`src/rtl/mem_arb_pkg.sv`:
```
// Shared types for the memory port arbiter: FSM state encodings, port IDs
// and the address alignment helper used when latching an access.
package mem_arb_pkg;

  typedef enum logic [1:0] {
    IDLE   = 2'd0,
    ACCESS = 2'd1,
    WAIT   = 2'd2,
    DONE   = 2'd3
  } state_e;

  localparam logic PORT_IF = 1'b0;
  localparam logic PORT_DM = 1'b1;

  // Word accesses are forced onto a word boundary; byte accesses keep their lane.
  function automatic logic [1:0] align_lsb(input logic byteop, input logic [1:0] lsb);
    return byteop ? lsb : 2'b00;
  endfunction

endpackage

```
`src/rtl/mem_arb_grant.sv`:
```
// Combinational winner selection between the IF and DM requesters.
// Default: data priority, with IF forced through after STARVE_MAX consecutive
// DM grants taken while IF was waiting.
// With MEM_ARB_RR_EN defined: strict round-robin on collisions, the
// starvation count is ignored.
module mem_arb_grant
  import mem_arb_pkg::*;
#(
  parameter int STARVE_MAX = 4,
  parameter int SW         = 3
) (
  input  logic          if_req,
  input  logic          dm_req,
  input  logic [SW-1:0] starve_cnt,
  input  logic          last_grant,
  output logic          gnt_port
);

`ifdef MEM_ARB_RR_EN
  logic unused_starve;
  assign unused_starve = ^starve_cnt;

  // Collision goes to whichever port was not served last.
  always_comb begin
    gnt_port = dm_req ? PORT_DM : PORT_IF;
    if (if_req && dm_req)
      gnt_port = (last_grant == PORT_IF) ? PORT_DM : PORT_IF;
  end
`else
  logic unused_last;
  assign unused_last = last_grant;

  // Collision goes to DM unless IF has been passed over STARVE_MAX times.
  always_comb begin
    gnt_port = dm_req ? PORT_DM : PORT_IF;
    if (if_req && dm_req)
      gnt_port = (starve_cnt == SW'(STARVE_MAX)) ? PORT_IF : PORT_DM;
  end
`endif

endmodule

```
`src/rtl/mem_port_arbiter.sv`:
```
// Single-port memory arbiter between instruction fetch (IF) and load/store (DM).
// One access at a time: IDLE latches the winner, ACCESS strobes the memory,
// WAIT covers MEM_LAT read latency, DONE pulses the winner's ack.
// All outputs come straight from flops.
// Build option: MEM_ARB_RR_EN selects round-robin arbitration (see mem_arb_grant).
module mem_port_arbiter
  import mem_arb_pkg::*;
#(
  parameter int MEM_LAT    = 1,
  parameter int STARVE_MAX = 4,
  parameter int AW         = 32
) (
  input  logic          Clk,
  input  logic          Reset_n,
  input  logic          if_req,
  input  logic [AW-1:0] if_addr,
  output logic          if_ack,
  output logic [31:0]   if_rdata,
  input  logic          dm_req,
  input  logic          dm_we,
  input  logic          dm_byteop,
  input  logic [AW-1:0] dm_addr,
  input  logic [31:0]   dm_wdata,
  output logic          dm_ack,
  output logic [31:0]   dm_rdata,
  output logic          mem_en,
  output logic          mem_we,
  output logic          mem_byteop,
  output logic [AW-1:0] mem_addr,
  output logic [31:0]   mem_wdata,
  input  logic [31:0]   mem_rdata,
  output logic          busy
);

  localparam int LW = (MEM_LAT < 2) ? 1 : $clog2(MEM_LAT + 1);
  localparam int SW = (STARVE_MAX < 2) ? 1 : $clog2(STARVE_MAX + 1);

  state_e          state_q, state_d;
  logic [LW-1:0]   lat_q, lat_d;
  logic [SW-1:0]   starve_q, starve_d;
  logic            last_q, last_d;
  logic            win_q, win_d;
  logic            mem_en_q, mem_en_d;
  logic            mem_we_q, mem_we_d;
  logic            mem_byteop_q, mem_byteop_d;
  logic [AW-1:0]   mem_addr_q, mem_addr_d;
  logic [31:0]     mem_wdata_q, mem_wdata_d;
  logic            if_ack_q, if_ack_d;
  logic            dm_ack_q, dm_ack_d;
  logic [31:0]     if_rdata_q, if_rdata_d;
  logic [31:0]     dm_rdata_q, dm_rdata_d;
  logic            busy_q, busy_d;
  logic            gnt_port;

  // IF addresses are word addresses; their low bits never reach the memory.
  logic unused_if_lsb;
  assign unused_if_lsb = ^if_addr[1:0];

  mem_arb_grant #(
    .STARVE_MAX (STARVE_MAX),
    .SW         (SW)
  ) u_grant (
    .if_req     (if_req),
    .dm_req     (dm_req),
    .starve_cnt (starve_q),
    .last_grant (last_q),
    .gnt_port   (gnt_port)
  );

  // Next-state, latched access fields, acks and read-data capture.
  always_comb begin
    state_d      = state_q;
    lat_d        = lat_q;
    starve_d     = starve_q;
    last_d       = last_q;
    win_d        = win_q;
    mem_en_d     = 1'b0;
    mem_we_d     = mem_we_q;
    mem_byteop_d = mem_byteop_q;
    mem_addr_d   = mem_addr_q;
    mem_wdata_d  = mem_wdata_q;
    if_ack_d     = 1'b0;
    dm_ack_d     = 1'b0;
    if_rdata_d   = if_rdata_q;
    dm_rdata_d   = dm_rdata_q;
    case (state_q)
      IDLE: begin
        if (if_req || dm_req) begin
          state_d  = ACCESS;
          mem_en_d = 1'b1;
          win_d    = gnt_port;
          last_d   = gnt_port;
          if (gnt_port == PORT_DM) begin
            mem_we_d     = dm_we;
            mem_byteop_d = dm_byteop;
            mem_addr_d   = {dm_addr[AW-1:2], align_lsb(dm_byteop, dm_addr[1:0])};
            mem_wdata_d  = dm_wdata;
            starve_d     = if_req ? starve_q + SW'(1) : '0;
          end else begin
            mem_we_d     = 1'b0;
            mem_byteop_d = 1'b0;
            mem_addr_d   = {if_addr[AW-1:2], 2'b00};
            mem_wdata_d  = '0;
            starve_d     = '0;
          end
        end
      end
      ACCESS: begin
        if (mem_we_q) begin
          state_d  = DONE;
          if_ack_d = (win_q == PORT_IF);
          dm_ack_d = (win_q == PORT_DM);
        end else begin
          state_d = WAIT;
          lat_d   = LW'(MEM_LAT);
        end
      end
      WAIT: begin
        if (lat_q == LW'(1)) begin
          state_d  = DONE;
          if_ack_d = (win_q == PORT_IF);
          dm_ack_d = (win_q == PORT_DM);
          if (win_q == PORT_IF) if_rdata_d = mem_rdata;
          else                  dm_rdata_d = mem_rdata;
        end else begin
          lat_d = lat_q - LW'(1);
        end
      end
      DONE:    state_d = IDLE;
      default: state_d = IDLE;
    endcase
    busy_d = (state_d != IDLE);
  end

  // State and output registers; reset aborts any access without an ack.
  always_ff @(posedge Clk or negedge Reset_n) begin
    if (!Reset_n) begin
      state_q      <= IDLE;
      lat_q        <= '0;
      starve_q     <= '0;
      last_q       <= PORT_IF;
      win_q        <= PORT_IF;
      mem_en_q     <= 1'b0;
      mem_we_q     <= 1'b0;
      mem_byteop_q <= 1'b0;
      mem_addr_q   <= '0;
      mem_wdata_q  <= '0;
      if_ack_q     <= 1'b0;
      dm_ack_q     <= 1'b0;
      if_rdata_q   <= '0;
      dm_rdata_q   <= '0;
      busy_q       <= 1'b0;
    end else begin
      state_q      <= state_d;
      lat_q        <= lat_d;
      starve_q     <= starve_d;
      last_q       <= last_d;
      win_q        <= win_d;
      mem_en_q     <= mem_en_d;
      mem_we_q     <= mem_we_d;
      mem_byteop_q <= mem_byteop_d;
      mem_addr_q   <= mem_addr_d;
      mem_wdata_q  <= mem_wdata_d;
      if_ack_q     <= if_ack_d;
      dm_ack_q     <= dm_ack_d;
      if_rdata_q   <= if_rdata_d;
      dm_rdata_q   <= dm_rdata_d;
      busy_q       <= busy_d;
    end
  end

  assign if_ack     = if_ack_q;
  assign dm_ack     = dm_ack_q;
  assign if_rdata   = if_rdata_q;
  assign dm_rdata   = dm_rdata_q;
  assign mem_en     = mem_en_q;
  assign mem_we     = mem_we_q;
  assign mem_byteop = mem_byteop_q;
  assign mem_addr   = mem_addr_q;
  assign mem_wdata  = mem_wdata_q;
  assign busy       = busy_q;

endmodule

```
`config.mk`:
```
export PLATFORM = ihp-sg13g2
export DESIGN_NAME = mem_port_arbiter
export DESIGN_NICKNAME = d
export VERILOG_FILES = /design/src/rtl/mem_arb_pkg.sv /design/src/rtl/mem_arb_grant.sv /design/src/rtl/mem_port_arbiter.sv
export SDC_FILE = /design/constraint.sdc
export NUM_CORES = 1
export LEC_CHECK = 0
export BUFFER_PORTS_ARGS = -buffer_cell sg13g2_buf_2
export CAP_MARGIN = 25
export CORE_MARGIN = 22
export CORE_UTILIZATION = 44
export DETAILED_ROUTE_END_ITERATION = 12
export PLACE_DENSITY_LB_ADDON = 0.1
export SYNTH_ARGS = -nofsm -noshare
export SYNTH_HDL_FRONTEND = slang
export SYNTH_SLANG_ARGS = --single-unit
```
`constraint.sdc`:
```
create_clock -name Clk -period 1 [get_ports Clk]
set_clock_uncertainty 0.1 [all_clocks]
set_input_delay 0.15 -clock Clk [delete_from_list [all_inputs] [get_ports Clk]]
set_output_delay 0.15 -clock Clk [all_outputs]
set_load 0.02 [all_outputs]
```
==> results of run 1 <==
## layer usage
| metal | global-route usage (%) | vias to the layer above | routed length (um) |
|---|---|---|---|
| Metal5 | 0.0440 | - | 40 |
| Metal4 | 0.631 | 2 | 1500 |
| Metal3 | 15.2 | 191 | 13600 |
| Metal2 | 27.1 | 2865 | 18300 |
| Metal1 | - | 2907 | - |
## sequential cells by signal, summed over array words and instances (netlist names)
signal	flops
busy	1
dm_ack	1
dm_rdata	32
if_ack	1
if_rdata	32
lat_q	1
mem_addr	32
mem_byteop	1
mem_en	1
mem_wdata	32
mem_we	1
starve_q	3
state_q	2
win_q	1
## cell usage after synthesis, drive strengths merged
cell / number
a21oi: 33
or2: 2
and2: 2
a21o: 2
and3: 1
dfrbpq: 141
nand3: 34
a22oi: 31
nand2: 39
nor2: 5
nand4: 2
buf: 34
nor2b: 7
inv: 68
a221oi: 1
nand2b: 1
mux2: 64
o21ai: 40
## power breakdown
part           internal, W  switching (W)  total (W)
logic              0.00511        0.00442    0.00953
clock network      0.00478        0.00211    0.00689
registers           0.0112        0.00104     0.0123
total               0.0211        0.00757     0.0287
## final cells by class
class	count	area share (%)
Timing Repair Buffer	512	37.0
Sequential cell	141	36.3
Multi-Input combinational cell	264	16.5
Clock buffer	49	7.85
Inverter	68	2.00
Clock inverter	13	0.370
## cell usage in the layout (no fill, tap or decap), drive strengths merged, types with 2 or more instances in the layout
cell type / n
dlygate4sd3: 131
o21ai: 40
inv: 81
a21oi: 33
nand3: 34
mux2: 64
or2: 2
buf: 430
a21o: 2
and2: 2
nand4: 2
nor2b: 7
a22oi: 31
nand2: 39
nor2: 5
dfrbpq: 141
## worst reg2reg max path: cells and delay by family (launching register included)
| kind | cells | stage delay (ps) |
|---|---|---|
| flip-flops | 1 | 190 |
| AND/OR/NAND/NOR | 2 | 320 |
| multiplexers | 1 | 180 |
| buffers and inverters | 2 | 190 |
## cells by family (layout without fill, tap and decap cells)
kind of cell	count (synthesis)	after routing	synth area share (%)
DFF	141	141	64.2
buffers and inverters	102	642	8.04
and+or+nand+nor	93	93	7.30
muxes	64	64	10.8
AOI/OAI and AO/OA	107	107	9.70
## timing repair
action                                 in CTS  in global routing
setup endpoints to repair                 101                142
setup buffers                              11                  4
pin swaps                                  39                 32
gates resized for setup                    46                 92
hold buffers                              129                  2
endpoints found under the hold margin     137                  1
## through the flow
stage	total power (W)	cells	hold WS, ps	util (%)
floorplan	0.0162	507	147	-
global placement	0.0197	838	185	58.5
detailed placement	0.0198	840	189	58.6
CTS	0.0275	1042	-146	76.0
global route	0.0298	1047	34.5	79.2
finish	0.0287	1047	49.5	79.2
## final timing paths
check / startpoint / to / slack [ps] / cells after the start
min in group asynchronous: Reset_n / mem_wdata[24]$_DFFE_PN0P_ / 330 / 3
worst max register to register: state_q[1]$_DFF_PN0_ / dm_rdata[17]$_DFFE_PN0P_ / -90 / 5
worst min register to register: mem_wdata[14]$_DFFE_PN0P_ / mem_wdata[14]$_DFFE_PN0P_ / 200 / 2
max in group asynchronous: Reset_n / busy$_DFF_PN0_ / 140 / 4
worst min-delay path: if_req / starve_q[0]$_DFFE_PN0P_ / 50 / 5
worst max-delay path: state_q[1]$_DFF_PN0_ / dm_rdata[17]$_DFFE_PN0P_ / -90 / 5
==> impl_metrics.json, run 1 <==
{
  "slowest_delay_ps": 190,
  "slew_headroom_pct": 89.6,
  "routedWlPerCell_um": 32.0,
  "clk_latency_ps": 370,
  "drv_slew": 0,
  "p_leak_nw": 570,
  "grt_overflow_total": 0,
  "synth.net_count": 641,
  "path_clk_slew_ps": 20,
  "worstSetupPathType": "reg2reg",
  "nets": 1170,
  "taps": 0,
  "end_kind": "register",
  "violations": "max-fanout violations, negative setup slack",
  "area_delta_synth_final_pct": 77.9,
  "tns_ps": -4430,
  "drc": 0,
  "synth_top_cell_area_share_pct": 64.2,
  "critPathTopFamily": "simple AND/OR/NAND/NOR gates",
  "setup_violations": 124,
  "hold_viol": 0,
  "antennaDiodeCount": 0,
  "tightest_slew_ps": 261,
  "postLayoutCellArea_mm2": 0.0191,
  "drive_gt1_share_pct": 43.1,
  "dp.final_hpwl_um": 21500,
  "num_io_pins": 268,
  "clk_path_buf_depth": 3,
  "worst-path-buf-inv": 2,
  "row_count": 41,
  "die_w_um": 200,
  "ys_seq_area_share_pct": 64.2,
  "period_share_pct": 109,
  "critPathRequiredTime_ps": 1140,
  "gp_routability_congestion": 0.612,
  "grt_pass1_wl_um": 46300,
  "grt_pass1_vias": 6160,
  "antenna_found_initial": 0,
  "htree_num_levels": 5,
  "cp_common_cell": "buf_16",
  "rsz0062_at_grt": "yes",
  "core-area_mm2": 0.0242,
  "dpl_cell_area_mm2": 0.0142,
  "fin_crit_ps": 1090,
  "setup_slack_ps": -93.9,
  "drt-total-wl_um": 33500,
  "num-fill-cells": 808,
  "cp_max_fo": 8,
  "vias": 5965,
  "dp_slack_ps": -277,
  "cp-start-kind": "register",
  "synth_cells": 507,
  "crit_arrival_ps": 1240,
  "maxCapViolCount": 0,
  "multi_input_area_mm2": 0.00316,
  "powerDensity_mw_per_mm2": 1500,
  "track_usage_pct": 10.4,
  "fp.dieH_um": 200,
  "start_util_pct": 44.5,
  "grt_start_max_net_pins": 17,
  "ir_worst_vdd_v": 0.0169,
  "fmax_mhz": 914,
  "cts_tree": "built",
  "synth-seq-cells": 141,
  "crit_slowest_cell": "dfrbpq_2",
  "cts_buffers": 49,
  "ant_nets": 0,
  "numPortBuffers": 265,
  "yosys_warnings": 1,
  "hold_path.class": "in2reg",
  "synth_area_leaders": "dfrbpq_1 (64%), mux2_1 (11%), inv_1 (3.4%)",
  "synth.avg_cell_area_um2": 21.2,
  "first_iter_violations": 378,
  "synth.cell_area_mm2": 0.0108,
  "clock-sinks": 141,
  "yosysTopAreaCell": "dfrbpq_1",
  "synth_cell_types": 26,
  "firstDrtPassIters": 4,
  "die_area_mm2": 0.0402,
  "viasPerCell": 5.70,
  "regArea_mm2": 0.00695,
  "drv_fanout": 1,
  "cts-root-buf": "buf_8",
  "crit_chain": "nor2b_2 > and3_2 > buf_16 > buf_16 > mux2_1",
  "outcome": "finished with violations"
}
(Power assumes the default switching activity.)
==> run 2: changes to the inputs <==
--- a/config.mk
+++ b/config.mk
@@ -12,3 +12,5 @@
 export DETAILED_ROUTE_END_ITERATION = 12
+export GPL_ROUTABILITY_DRIVEN = 0
 export PLACE_DENSITY_LB_ADDON = 0.1
+export SKIP_LAST_GASP = 1
 export SYNTH_ARGS = -nofsm -noshare
==> constraint.sdc (replaced) <==
create_clock -name Clk -period 1 [get_ports Clk]
set_clock_uncertainty 0.1 [all_clocks]
set_input_delay 0 -clock Clk [delete_from_list [all_inputs] [get_ports Clk]]
set_output_delay 0 -clock Clk [all_outputs]
set_load 0.02 [all_outputs]
==> run 2 against run 1 <==
Effect of this change:
- the run still ends with max-fanout violations, negative setup slack unresolved
- core utilization shrank 2.5 points
- fmax grew 4.2%
- register-to-register slack gained 40 ps
==> impl_metrics.json, run 2 (synthesized netlist as in run 1, its figures left out) <==
{
  "die_w_um": 200,
  "reg2reg_depth": 5,
  "worst-r2r-setup-slack_ps": -50,
  "setup_slack_ps": -50.2,
  "fp.dieH_um": 200,
  "firstDrtPassIters": 4,
  "violations": "max-fanout violations, negative setup slack",
  "antennaDiodeCount": 0,
  "reg2reg_to": "dm_rdata[11]$_DFFE_PN0P_",
  "fmax_mhz": 952,
  "setup_violations": 94,
  "clk_path_buf_depth": 3,
  "drive_gt1_share_pct": 41.2,
  "crit_arrival_ps": 1200,
  "routedWlPerCell_um": 30.6,
  "p_leak_nw": 585,
  "stdcell_count": 1059,
  "clock-sinks": 141,
  "htree_num_levels": 5,
  "end_kind": "register",
  "place_inst": 842,
  "nets": 1182,
  "grt_start_max_net_pins": 17,
  "antenna_found_initial": 0,
  "num_io_pins": 268,
  "drt-total-wl_um": 32400,
  "regArea_mm2": 0.00691,
  "row_count": 41,
  "ant_nets": 0,
  "timing.rr.start": "state_q[1]$_DFF_PN0_",
  "tns_ps": -2090,
  "clk_latency_ps": 370,
  "rsz0062_at_grt": "yes",
  "die_area_mm2": 0.0402,
  "cts_tree": "built",
  "fin_crit_ps": 1050,
  "numPortBuffers": 265,
  "cts-root-buf": "buf_8",
  "worstSetupPathType": "reg2reg",
  "final_common_cell": "buf_2",
  "area_delta_synth_final_pct": 72.3,
  "period_share_pct": 105,
  "tightest_slew_ps": 224,
  "start_util_pct": 44.5,
  "dp.final_hpwl_um": 21500,
  "grt_overflow_total": 0,
  "layout_common_cells": "buf_2 (295), dfrbpq_1 (139), dlygate4sd3_1 (132)",
  "viasPerCell": 5.57,
  "holdPathEnd": "mem_wdata[28]$_DFFE_PN0P_",
  "drc": 0,
  "core-area_mm2": 0.0242,
  "hold_path.class": "in2reg",
  "critPathRequiredTime_ps": 1150,
  "multi_input_area_mm2": 0.00314,
  "hold_viol": 0,
  "drv_slew": 0,
  "grt_pass1_wl_um": 45500,
  "cts_buffers": 49,
  "path_clk_slew_ps": 30,
  "hold_depth": 4,
  "num-fill-cells": 850,
  "taps": 0,
  "maxCapViolCount": 0,
  "drv_fanout": 1,
  "cp_max_fo": 8,
  "total_power_w": 0.0279,
  "min-delay-start": "dm_wdata[28]",
  "track_usage_pct": 10.3,
  "grt_pass1_vias": 6080,
  "outcome": "finished with violations",
  "first_iter_violations": 273,
  "cp-start-kind": "register",
  "slew_headroom_pct": 91.1,
  "vias": 5895,
  "ir_worst_vdd_v": 0.0265,
  "powerDensity_mw_per_mm2": 1500
}
[run 2: cell types whose count changed in the layout (fill, tap and decap cells not counted), sizes merged]
cell and delta:
buf +11, dlygate4sd3 +1
[run 2: what timing repair did]
action	4_1_cts	5_1_grt
hold buffers	132	0
setup buffers	10	14
pin swaps	15	31
resized for setup	38	61
hold endpoints to repair	156	0
setup endpoints to repair	126	123
[run 2: worst max-delay path: stages, from the launching register on]
cell and delay, ps:
dfrbpq_2 190, nor2b_2 120, and3_2 180, buf_8 110
buf_16 80, mux2_1 160
[run 2: how the worst max path moves through the flow]
stage | endpoint | slack [ps] | startpoint
floorplan | if_rdata[10]$_DFFE_PN0P_ | -40 | state_q[1]$_DFF_PN0_
global placement | mem_wdata[7]$_DFFE_PN0P_ | -110 | state_q[0]$_DFF_PN0_
detailed placement | mem_wdata[6]$_DFFE_PN0P_ | -150 | state_q[1]$_DFF_PN0_
CTS | dm_rdata[25]$_DFFE_PN0P_ | -50 | state_q[1]$_DFF_PN0_
global route | mem_wdata[0]$_DFFE_PN0P_ | -90 | starve_q[2]$_DFFE_PN0P_
finish | dm_rdata[11]$_DFFE_PN0P_ | -50 | state_q[1]$_DFF_PN0_
[run 2: report_power, final]
group	total (W)	internal [W]	switching [W]
Clock	0.00681	0.00478	0.00203
Combinational	0.00898	0.00462	0.00436
Sequential	0.0121	0.0112	0.000948
[run 2: area by class of cell]
cell class | instances | area share, %
timing repair buffer | 524 | 35.3
multi-input combinational | 264 | 16.9
sequential | 141 | 37.3
clock buffer | 49 | 8.11
inverter | 68 | 2.06
clock inverter | 13 | 0.381
[run 2: layer usage]
layer | track usage [%] | share of wire [%] | up-vias | routed length [um]
Metal3 | 15.1 | 41 | 179 | 13300
Metal2 | 26.4 | 54 | 2780 | 17500
Metal5 | 0 | 0.0031 | - | 1
Metal1 | - | - | 2934 | -
Metal4 | 1.10 | 5.0 | 2 | 1620
[run 2: stage by stage]
stage / hold slack (ps) / instance area, um^2 / worst slack (ps) / utilization [%]
floorplan: -2.99 / 10800 / -40.2 / -
global placement: 63.8 / 14000 / -108 / 57.8
detailed placement: 69.0 / 14000 / -151 / 57.8
CTS: 44.5 / 18100 / -46.2 / 74.7
global route: 37.2 / 18600 / -91.5 / 76.7
finish: 77.6 / 18600 / -50.2 / 76.7
==> run 3: changes to the inputs <==
Settings changed: CORE_UTILIZATION 44 to 45, SYNTH_HIERARCHICAL set to 1.
==> run 3 against run 2 <==
Effect of this change:
- cell area shrank 0.66%
- worst hold slack lost 92 ps
- the run ends with negative hold slack, max-fanout violations, negative setup slack unresolved
- sequential share of layout area grew 0.27 points
- clock power is essentially flat
- die area grew 0.22%
- fmax shrank 2.8%
- sequential power is essentially flat
==> impl_metrics.json, run 3 <==
{
  "reg2reg_to": "mem_addr[26]$_DFFE_PN0P_",
  "synth_cells": 440,
  "clk_latency_ps": 370,
  "hold_viol": 2,
  "start_util_pct": 45.5,
  "synth_comb_area_leader": "multiplexers",
  "setup_violations": 118,
  "layout_common_cells": "buf_2 (285), dfrbpq_1 (137), dlygate4sd3_1 (133)",
  "synth_cell_types": 31,
  "num-fill-cells": 898,
  "fin_crit_ps": 1080,
  "worstSetupPathType": "reg2reg",
  "end_kind": "register",
  "synth_compound_gate_area_share_pct": 5.97,
  "ys_seq_area_share_pct": 62.6,
  "crit_chain": "nor2b_2 > a21oi_2 > buf_8 > buf_16 > mux2_1 > mux2_1",
  "drv_fanout": 1,
  "yosys.area_share.simple_pct": 5.01,
  "synth_area_leaders": "dfrbpq_1 (63%), mux2_1 (21%), o21ai_1 (5.7%)",
  "power.internal_w": 0.0210,
  "critPathRequiredTime_ps": 1150,
  "drive_gt1_share_pct": 39.9,
  "viasPerCell": 5.49,
  "maxCapViolCount": 0,
  "powerDensity_mw_per_mm2": 1520,
  "final_common_cell": "buf_2",
  "tightest_slew_ps": 283,
  "drc": 0,
  "fp.dieH_um": 201,
  "p_comb_share_pct": 32.3,
  "yosys_warnings": 4,
  "clkPwrFrac_pct": 24.3,
  "synth.avg_cell_area_um2": 25.1,
  "cts_tree": "built",
  "synth_most_common_cell": "dfrbpq_1",
  "first_iter_violations": 348,
  "drv_slew": 0,
  "power_frac_seq_pct": 43.4,
  "tns_ps": -3560,
  "ant_nets": 0,
  "slowest_delay_ps": 170,
  "clock-sinks": 141,
  "die_area_mm2": 0.0403,
  "drt-total-wl_um": 30600,
  "worst-r2r-setup-slack_ps": -80,
  "cp_common_cell": "mux2_1",
  "place_inst": 774,
  "cts-root-buf": "buf_8",
  "cp_max_fo": 8,
  "area_delta_synth_final_pct": 66.9,
  "grt_start_max_net_pins": 17,
  "die_w_um": 201,
  "dpl_cell_area_mm2": 0.0142,
  "dp_slack_ps": -177,
  "p_leak_nw": 587,
  "yosysTopAreaCell": "dfrbpq_1",
  "slew_headroom_pct": 88.7,
  "endpoint": "mem_addr[26]$_DFFE_PN0P_",
  "path_clk_slew_ps": 20,
  "cp-startpoint": "starve_q[2]$_DFFE_PN0P_",
  "firstDrtPassIters": 4,
  "cts_buffers": 49,
  "track_usage_pct": 9.87,
  "grt_pass1_vias": 5831,
  "fmax_mhz": 925,
  "taps": 0,
  "nets": 1107,
  "rsz0062_at_grt": "yes",
  "p_switching_w": 0.00712,
  "crit_slowest_cell": "dfrbpq_1",
  "whs_ps": -14.7,
  "synth_xor_area_share_pct": 0,
  "row_count": 41,
  "crit_arrival_ps": 1230,
  "numPortBuffers": 265,
  "stdcell_count": 984,
  "ir_worst_vdd_v": 0.0109,
  "synth.cell_area_mm2": 0.0110,
  "hold_path.class": "in2reg",
  "vias": 5406,
  "grt_overflow_total": 0,
  "timing.rr.start": "starve_q[2]$_DFFE_PN0P_",
  "utilization_pct": 76.0,
  "outcome": "finished with violations",
  "setup_slack_ps": -80.9,
  "cp-start-kind": "register",
  "core-area_mm2": 0.0243,
  "dp.final_hpwl_um": 21100,
  "synth_top_cell_area_share_pct": 62.6,
  "antennaDiodeCount": 0,
  "htree_num_levels": 5,
  "synth-seq-cells": 141,
  "period_share_pct": 108,
  "swShare_pct": 25.3,
  "clk_path_buf_depth": 3,
  "grt_pass1_wl_um": 44100,
  "synth_commonest_cells": "dfrbpq_1 (141), mux2_1 (126), o21ai_1 (69), nand2_1 (37), buf_4 (10)",
  "ys.flop_type": "dfrbpq_1",
  "antenna_found_initial": 0,
  "num_io_pins": 268,
  "reg2reg_depth": 6,
  "routedWlPerCell_um": 31.1,
  "violations": "negative hold slack, max-fanout violations, negative setup slack",
  "synth_mux_area_share_pct": 21.1,
  "synth.net_count": 574,
  "postLayoutCellArea_mm2": 0.0184
}
## run 3: cell count changes after synthesis, moves of 4 or more
cell and delta:
buf_2 -10, o21ai_1 +29, a21oi_1 -31, mux2_1 +62
inv_1 -65, nand3_1 -33, buf_8 -4, a22oi_1 -30
buf_4 +5, buf_16 +4
## run 3: cells by family (layout without fill, tap and decap cells)
logic type / after synthesis / in the layout
muxes: 128 / 128
buffers and inverters: 34 / 578
and+or+nand+nor: 65 / 65
DFF: 141 / 141
AOI/OAI and AO/OA: 72 / 72
## run 3: final cells by class
cell class	count	area, um^2	share of cell area, %
Clock buffer	49	1500	8.16
Timing Repair Buffer	513	6360	34.5
Clock inverter	13	70.8	0.384
Sequential cell	141	6910	37.5
Inverter	3	29.0	0.158
Multi-Input combinational cell	265	3550	19.3
## run 3: worst max-delay path, delay by kind of cell, from the launching register on
kind / cells / cell delay [ps]
AO/OA/AOI/OAI: 1 / 90
buffers and inverters: 2 / 220
flip-flops: 1 / 170
multiplexers: 2 / 300
AND/OR/NAND/NOR: 1 / 90
## run 3: worst min path at each step
| stage | startpoint | end | depth (start not counted) |
|---|---|---|---|
| 6_report | dm_req | mem_wdata[19]$_DFFE_PN0P_ | 5 |
| 5_1_grt | dm_req | mem_en$_DFF_PN0_ | 5 |
| 4_1_cts | dm_addr[26] | mem_addr[26]$_DFFE_PN0P_ | 3 |
| 3_5_place_dp | dm_wdata[16] | mem_wdata[16]$_DFFE_PN0P_ | 3 |
| 3_3_place_gp | dm_wdata[27] | mem_wdata[27]$_DFFE_PN0P_ | 3 |
| 2_1_floorplan | Reset_n | busy$_DFF_PN0_ | 0 |
## run 3: what timing repair did
| action | CTS | global route |
|---|---|---|
| endpoints found under the setup margin | 95 | 127 |
| cloned | 0 | 0 |
| endpoints found under the hold margin | 161 | 2 |
| resized for setup | 12 | 26 |
| setup buffers | 7 | 9 |
| pin swaps | 4 | 5 |
| hold buffers | 130 | 3 |
## run 3: per-stage QoR
step | total power [W] | hold WS (ps)
6_report | 0.0281 | -14.7
3_3_place_gp | 0.0202 | 74.5
2_1_floorplan | 0.0169 | -2.99
3_5_place_dp | 0.0203 | 75.7
5_1_grt | 0.0292 | 16.1
4_1_cts | 0.0276 | -152
## run 3: routing by layer
metal	global-route usage [%]	routed length, um	part of all wire, %	up-vias
Metal1	-	-	-	2744
Metal2	25.4	16700	55	2564
Metal5	0	0	0	-
Metal3	15.0	13100	43	98
Metal4	0.225	745	2.4	0
## run 3: power groups by stage
stage / logic (W) / registers, W / clock network, W
after floorplan: 0.00346 / 0.0134 / 0
after global placement: 0.00802 / 0.0122 / 0
after detailed placement: 0.00810 / 0.0122 / 0
after CTS: 0.00856 / 0.0122 / 0.00687
after global routing: 0.00964 / 0.0124 / 0.00714
final: 0.00906 / 0.0122 / 0.00682
